[src/rtl/flash_responder.sv]
// Avalon-MM pipelined read slave. Serves 32-bit words from a synchronous ROM and adds
// programmable wait states, a fixed read latency and a cap on outstanding reads.
module flash_responder #(
  parameter int ADDR_BITS   = 8,
  parameter int WAIT_CYCLES = 2,
  parameter int LATENCY     = 3,
  parameter int MAX_PENDING = 2
) (
  input  logic                                 clk,
  input  logic                                 reset,
  input  logic                                 flash_mem_read,
  input  logic [22:0]                          flash_mem_address,
  output logic                                 flash_mem_waitrequest,
  output logic [31:0]                          flash_mem_readdata,
  output logic                                 flash_mem_readdatavalid,
  output logic [ADDR_BITS-1:0]                 rom_address,
  input  logic [31:0]                          rom_q,
  output logic [$clog2(MAX_PENDING+1)-1:0]     pending_count
);
  localparam int PC_W  = $clog2(MAX_PENDING + 1);
  localparam int CNT_W = (WAIT_CYCLES < 2) ? 1 : $clog2(WAIT_CYCLES + 1);
  localparam int LAST  = LATENCY - 2;

  typedef enum logic [1:0] {IDLE, STALL, GRANT} state_t;

  state_t               state_q;
  logic [CNT_W-1:0]     cnt_q;
  logic                 wr_q;
  logic [PC_W-1:0]      pend_q;
  logic [ADDR_BITS-1:0] rom_addr_q;
  logic                 issue_q;
  logic [LAST:0]        vld_q;
  logic [31:0]          dat_q [LAST+1];
  logic                 accept;
  logic                 ret;
  logic                 room;

  assign accept = flash_mem_read && !wr_q;
  assign ret    = vld_q[LAST];
  // A return in the deciding cycle frees a slot before the granted accept can land.
  assign room   = (pend_q < PC_W'(MAX_PENDING)) || ret;

  always_ff @(posedge clk) begin
    if (reset) begin
      state_q <= IDLE;
      cnt_q   <= '0;
      wr_q    <= 1'b1;
    end else begin
      wr_q <= 1'b1;
      case (state_q)
        IDLE: begin
          if (flash_mem_read) begin
            if (WAIT_CYCLES > 0) begin
              state_q <= STALL;
              cnt_q   <= CNT_W'(WAIT_CYCLES);
            end else if (room) begin
              state_q <= GRANT;
              wr_q    <= 1'b0;
            end
          end
        end
        STALL: begin
          if (!flash_mem_read) begin
            state_q <= IDLE;
          end else if (cnt_q == CNT_W'(1)) begin
            if (room) begin
              state_q <= GRANT;
              wr_q    <= 1'b0;
            end
          end else begin
            cnt_q <= cnt_q - 1'b1;
          end
        end
        GRANT:   state_q <= IDLE;
        default: state_q <= IDLE;
      endcase
    end
  end

  always_ff @(posedge clk) begin
    if (reset) begin
      pend_q     <= '0;
      rom_addr_q <= '0;
      issue_q    <= 1'b0;
    end else begin
      issue_q <= accept;
      if (accept) rom_addr_q <= flash_mem_address[ADDR_BITS-1:0];
      case ({accept, ret})
        2'b10:   pend_q <= pend_q + 1'b1;
        2'b01:   pend_q <= pend_q - 1'b1;
        default: pend_q <= pend_q;
      endcase
    end
  end

  // Stage 0 captures rom_q the edge after the address register was loaded.
  always_ff @(posedge clk) begin
    if (reset) begin
      vld_q[0] <= 1'b0;
      dat_q[0] <= '0;
    end else begin
      vld_q[0] <= issue_q;
      if (issue_q) dat_q[0] <= rom_q;
    end
  end

  for (genvar gi = 1; gi <= LAST; gi++) begin : g_line
    always_ff @(posedge clk) begin
      if (reset) begin
        vld_q[gi] <= 1'b0;
        dat_q[gi] <= '0;
      end else begin
        vld_q[gi] <= vld_q[gi-1];
        if (vld_q[gi-1]) dat_q[gi] <= dat_q[gi-1];
      end
    end
  end

  if (ADDR_BITS < 23) begin : g_alias
    logic unused_upper_addr;
    assign unused_upper_addr = ^flash_mem_address[22:ADDR_BITS];
  end

  assign flash_mem_waitrequest   = wr_q;
  assign flash_mem_readdatavalid = vld_q[LAST];
  assign flash_mem_readdata      = dat_q[LAST];
  assign rom_address             = rom_addr_q;
  assign pending_count           = pend_q;
endmodule

[config.mk]
export PLATFORM = ihp-sg13g2
export DESIGN_NAME = flash_responder
export DESIGN_NICKNAME = d
export VERILOG_FILES = /design/src/rtl/flash_responder.sv
export SDC_FILE = /design/constraint.sdc
export NUM_CORES = 1
export LEC_CHECK = 0
export BUFFER_PORTS_ARGS = -buffer_cell sg13g2_buf_2
export CAP_MARGIN = 20
export CORE_AREA = 24 24 144 147
export CTS_CLUSTER_DIAMETER = 80
export DETAILED_ROUTE_END_ITERATION = 10
export DIE_AREA = 0 0 168 171
export GPL_TIMING_DRIVEN = 0
export PLACE_DENSITY = 0.82
export SYNTH_ARGS = -nofsm -noshare
export SYNTH_HDL_FRONTEND = slang
export SYNTH_SLANG_ARGS = --single-unit
[constraint.sdc]
create_clock -name clk -period 0.8 [get_ports clk]
set_clock_uncertainty 0.05 [all_clocks]
set_input_delay 0.04 -clock clk [delete_from_list [all_inputs] [get_ports clk]]
set_output_delay 0.04 -clock clk [all_outputs]
set_load 0.1 [all_outputs]
==> impl_metrics.ini, run 1 <==
[power]
leakagePower_nw = 320
peakVddDrop_mv = 11.7
power.density_nw_per_um2 = 788

[yosys]
yosysWarnings = 1
syn_area_per_cell_um2 = 17.9
yosys-top-cells-area = dfrbpq_1 (63%), a21oi_1 (10%), nand2b_1 (10%), nand2_1 (9.4%), buf_2 (2.3%)
syn_area_um2 = 6350
synth_seq_cells = 82
ys.flop_type = dfrbpq_1
synth_top_cell_by_area = dfrbpq_1
yosys-top-cells-count = dfrbpq_1 (82), nand2_1 (82), a21oi_1 (73)
synth_top_area_share_pct = 63.2
ys_types = 18
syn_inst = 354
yosysSeqAreaShare_pct = 63.2

[routing]
dr_wl_metal3_um = 5830
wl_um = 15900
post_drt_wl_per_cell_um = 25.2
drc_errors = 0
metal2Wirelength_um = 9710
vias_per_cell = 4.93
drt-pass1-iter-count = 4
first_iter_violations = 175
vias = 3098
ant_nets = 0
wl_metal4_um = 322

[setup_path]
critPathRequiredTime_ns = 0.95
worst_setup_path_start_kind = flip-flop
cp_slowest_cell = dfrbpq_2
cp.depth = 5
end_kind = flip-flop
critical_path_arrival_ns = 1.03
r2r_setup_slack_ns = -0.08
endpoint = pending_count[0]
startpoint = flash_mem_waitrequest
reg2reg_depth = 5
path_delay_family = simple AND/OR/NAND/NOR gates
path_cells = nand2b_2 > buf_8 > buf_16 > xnor2_1 > nor2_1
r2r-end = pending_count[0]
cp_max_fo = 8
path_class = flip-flop to flip-flop
timing.rr.start = flash_mem_waitrequest
crit_buf_inv = 2
max_stage_delay_ns = 0.20

[timing]
rsz0062_at_grt = true
fin_ws_ns = -0.0811
fin_crit_sh_pct = 110
relSlewSlack_pct = 89.8
hold_viol_final = 0
fmax_mhz = 1130
setup_tns_ns = -0.603
drv_fanout = 1
layout_min_cycle_time_ns = 0.881
worstMarginPinSlew_ns = 0.255
setup_viol = 22
slew_violations = 0
whs_ns = 0.0909

[floorplanning]
initial_core_util_pct = 45.2
die_x_um = 168
fp.dieArea_um2 = 28700
num_tap_cells = 0
rows = 31
core-area_um2 = 14100
die_h_um = 171
ios = 102

[global_route]
antenna_found_initial = 0
track_usage_pct = 7.45
grt_pass1_vias = 3350
grt_pass1_wl_um = 23800
grt_max_degree = 17
grt-ovfl-total = 0

[placed_design]
dp_cells = 544
pre_cts_ws_ns = -0.409
portBuffers = 85
hpwl_um = 11000
gp_congestion = 0.521
postPlaceCellArea_um2 = 7950

[clock_tree]
cts_sinks = 82
clk_latency_ns = 0.33
cts_tree = done
htree_num_levels = 4
cts_buffers = 17
ctsRootBufferMaster = buf_4
path_clk_slew_ns = 0.03
clock_path_buffers = 2

[run_status]
violations = fanout limit, setup timing
outcome = finished, violations left

[cells_and_area]
antenna_cells = 0
multi_input_area_um2 = 2360
instances_no_fill = 629
nNetsFinal = 674
areaGrowthSynthToFinish_pct = 71.8
seqCellArea_um2 = 4100
fill_cells = 539
drive_gt1_share_pct = 38.6
fin_area_um2 = 10900

[hold_path]
min_path_type = input port to flip-flop

[job]
cap_violations = 0
-- final cells by class --
type	instances	area share, %
sequential	82	37.5
timing repair buffer	163	26.3
multi-input combinational	245	21.6
tie	82	5.45
buffer	23	4.60
clock buffer	18	3.66
clock inverter	14	0.698
inverter	2	0.0997
-- logic make-up after synthesis --
kind of cell	after synthesis	synth area share, %
other	1	0.114
DFF	82	63.2
xor gates and xnor gates	2	0.457
buffers and inverters	26	3.48
muxes	2	0.571
AOI/OAI and AO/OA	75	10.8
and+or+nand+nor	166	21.4
-- layer usage --
layer	GRT usage (%)	vias up	part of all wire [%]
Metal3	10.4	63	37
Metal4	0.0634	2	2.0
Metal1	-	1673	-
Metal2	20.6	1360	61
Metal5	0	-	0.044
-- stage by stage --
stage,power [W],util (%)
2_1_floorplan,0.00571,-
3_3_place_gp,0.00579,55.3
3_5_place_dp,0.00581,56.6
4_1_cts,0.00862,72.5
5_1_grt,0.00887,77.6
6_report,0.00860,77.6
-- flip-flops by register name (all words and copies together), names as in the netlist --
signal,cells
issue_q,1
dat_q,64
vld_q,1
flash_mem_readdatavalid,1
flash_mem_waitrequest,1
rom_address,8
pending_count,2
state_q,2
cnt_q,2
-- repair_timing --
item	in CTS	in global routing
hold endpoints to repair	45	0
setup buffers	9	4
setup endpoints to repair	118	110
resized for setup	141	94
hold buffers	42	0
gates cloned	0	0
pin swaps	34	9
-- tightest hold or removal path, delay by kind of cell --
kind	cells	cell delay, ns
buffers and inverters	2	0.23
and+or+nand+nor	2	0.13
-- how the worst min path moves through the flow --
stage / startpoint / endpoint / slack, ns / cells past startpoint
5_1_grt: reset / dat_q[0][8] / 0.08 / 4
3_3_place_gp: rom_q[13] / dat_q[0][13] / 0.16 / 3
3_5_place_dp: rom_q[8] / dat_q[0][8] / 0.16 / 3
4_1_cts: reset / pending_count[1] / 0.07 / 4
2_1_floorplan: rom_q[10] / dat_q[0][10] / 0.09 / 2
6_report: reset / flash_mem_waitrequest / 0.09 / 4
-- report_power, final --
part	internal (W)	total, W	switching (W)
Clock	0.00157	0.00268	0.00111
Sequential	0.00555	0.00556	0.00000611
Combinational	0.000195	0.000360	0.000165
-- layout by cell type, fill, tap and decap left out, drive strengths merged --
| cell | Yosys | final |
|---|---|---|
| buf | 24 | 162 |
| dfrbpq | 82 | 82 |
| nand4 | 2 | 2 |
| inv | 2 | 16 |
| nor2 | 4 | 4 |
| mux2 | 2 | 2 |
| and2 | 1 | 1 |
| o21ai | 1 | 1 |
| a221oi | 1 | 1 |
| xnor2 | 2 | 2 |
| nand2b | 72 | 72 |
| nor2b | 5 | 5 |
| nand2 | 82 | 82 |
| dlygate4sd3 | 0 | 42 |
| tiehi | 1 | 82 |
| a21oi | 73 | 73 |
No activity file was read; power rests on OpenSTA's default activity.
==> inputs of run 2 (changes only) <==
Settings changed: CORE_AREA 24 24 144 147 to 24 24 152 155, DIE_AREA 0 0 168 171 to 0 0 176 179, PLACE_DENSITY 0.82 to 0.75.
==> impl_metrics.ini, run 2 (synthesis gave the netlist of run 1 again) <==
[clock_tree]
cts_tree = done
cts_sinks = 82
path_clk_slew_ns = 0.04
cts_buffers = 17
clock_path_buffers = 2
htree_num_levels = 4
ctsRootBufferMaster = buf_4
clk_latency_ns = 0.33

[placed_design]
dp_cells = 544
gp_congestion = 0.512
hpwl_um = 10900
portBuffers = 85

[cells_and_area]
nNetsFinal = 675
regMostFlops = dat_q
antenna_cells = 0
mostFrequentLayoutCells = tiehi (82), buf_8 (73), nand2b_1 (71)
largest_reg_flops = 64
instances_no_fill = 629
fill_cells = 762
final_common_cell = tiehi
drive_gt1_share_pct = 39.1
seqCellArea_um2 = 4100
finish.utilization_pct = 66.8
multi_input_area_um2 = 2360
areaGrowthSynthToFinish_pct = 72.4

[hold_path]
worstHoldStart = reset
min_path_type = input port to flip-flop
holdPathEnd = flash_mem_waitrequest
hold_depth = 4

[floorplanning]
fp.dieArea_um2 = 31500
initial_core_util_pct = 38.7
rows = 34
ios = 102
die_x_um = 176
num_tap_cells = 0
die_h_um = 179
core-area_um2 = 16400

[setup_path]
cp_max_fo = 8
r2r-end = dat_q[0][4]
end_kind = flip-flop
max_stage_delay_ns = 0.19
critPathRequiredTime_ns = 0.96
worst_setup_path_start_kind = flip-flop
r2r_setup_slack_ns = -0.04
path_delay_family = buffers and inverters
critical_path_arrival_ns = 0.99
crit_buf_inv = 4
timing.rr.start = issue_q
cp_slowest_cell = dfrbpq_2
reg2reg_depth = 6
path_class = flip-flop to flip-flop
path_cells = buf_8 > buf_16 > buf_8 > buf_16 > nand2b_1 > a21oi_1

[global_route]
grt_max_degree = 17
grt_pass1_vias = 3305
grt_pass1_wl_um = 22900
track_usage_pct = 6.58
grt-ovfl-total = 0
antenna_found_initial = 0

[timing]
relSlewSlack_pct = 89.0
fin_crit_sh_pct = 104
rsz0062_at_grt = true
layout_min_cycle_time_ns = 0.835
drv_fanout = 1
slew_violations = 0
fmax_mhz = 1200
worstMarginPinSlew_ns = 0.275
fin_ws_ns = -0.0353
setup_viol = 15
setup_tns_ns = -0.258
hold_viol_final = 0

[routing]
metal2Wirelength_um = 9200
ant_nets = 0
first_iter_violations = 123
post_drt_wl_per_cell_um = 24.2
vias = 3064
drc_errors = 0
wl_um = 15300
dr_wl_metal3_um = 5800
drt-pass1-iter-count = 5
wl_metal4_um = 244
vias_per_cell = 4.87

[run_status]
outcome = finished, violations left
violations = fanout limit, setup timing

[job]
cap_violations = 0

[power]
power.density_nw_per_um2 = 785
peakVddDrop_mv = 30.7
leakagePower_nw = 457
-- run 2: cell count changes in the layout (fill, tap and decap cells not counted) --
cell      previous run  this run
a21oi_2             25        27
a21oi_1             48        46
dfrbpq_2            45        46
nor2_2               1         2
nand2b_1            69        71
buf_16              16        17
buf_2               50        51
nand2_2             26        25
buf_1               20        18
dfrbpq_1            37        36
nand2_1             56        57
nand2b_2             3         1
nor2_1               3         2
-- run 2: where the power goes --
group / internal, W / switching (W)
Sequential: 0.00555 / 0.00000577
Combinational: 0.000196 / 0.000160
Clock: 0.00156 / 0.00113
Total: 0.00731 / 0.00129
-- run 2: metal layers --
layer / share of wire, % / track usage (%)
Metal2: 60 / 18.0
Metal3: 38 / 9.40
Metal4: 1.6 / 0
Metal5: 0 / 0
-- run 2: through the flow --
| step | power, W | hold slack, ns | instance area (um2) | worst slack, ns |
|---|---|---|---|---|
| 5_1_grt | 0.00888 | 0.0321 | 11000 | -0.0844 |
| 3_5_place_dp | 0.00581 | 0.166 | 7950 | -0.418 |
| 3_3_place_gp | 0.00580 | 0.162 | 7780 | -0.00688 |
| 2_1_floorplan | 0.00571 | 0.0921 | 7010 | -0.111 |
| 4_1_cts | 0.00864 | 0.0843 | 10300 | -0.0511 |
| 6_report | 0.00861 | 0.0273 | 11000 | -0.0353 |
-- run 2: worst register-to-register path: stages (launching register included) --
cell and delay [ns]:
dfrbpq_2 0.19, buf_8 0.08, buf_16 0.08, buf_8 0.08, buf_16 0.08, nand2b_1 0.09
a21oi_1 0.07
-- run 2: area by class of cell --
| class | instances | share of cell area [%] |
|---|---|---|
| timing repair buffer | 164 | 26.9 |
| buffer | 23 | 4.39 |
| inverter | 2 | 0.0994 |
| clock buffer | 17 | 3.58 |
| multi-input combinational | 245 | 21.5 |
| clock inverter | 14 | 0.695 |
| sequential | 82 | 37.4 |
| tie | 82 | 5.43 |
-- run 2: what timing repair did --
item                                   CTS  global route
pin swaps                               34            17
resized for setup                      149            91
endpoints found under the hold margin   46             0
setup buffers                           10             5
hold buffers                            42             0
setup endpoints to repair              118           112
-- run 2: worst max path at each step --
stage,cells past startpoint,to,startpoint
2_1_floorplan,3,pending_count[1],flash_mem_waitrequest
3_3_place_gp,4,dat_q[1][22],vld_q[0]
3_5_place_dp,7,dat_q[1][22],reset
4_1_cts,6,dat_q[0][4],issue_q
5_1_grt,6,dat_q[0][30],issue_q
6_report,6,dat_q[0][4],issue_q
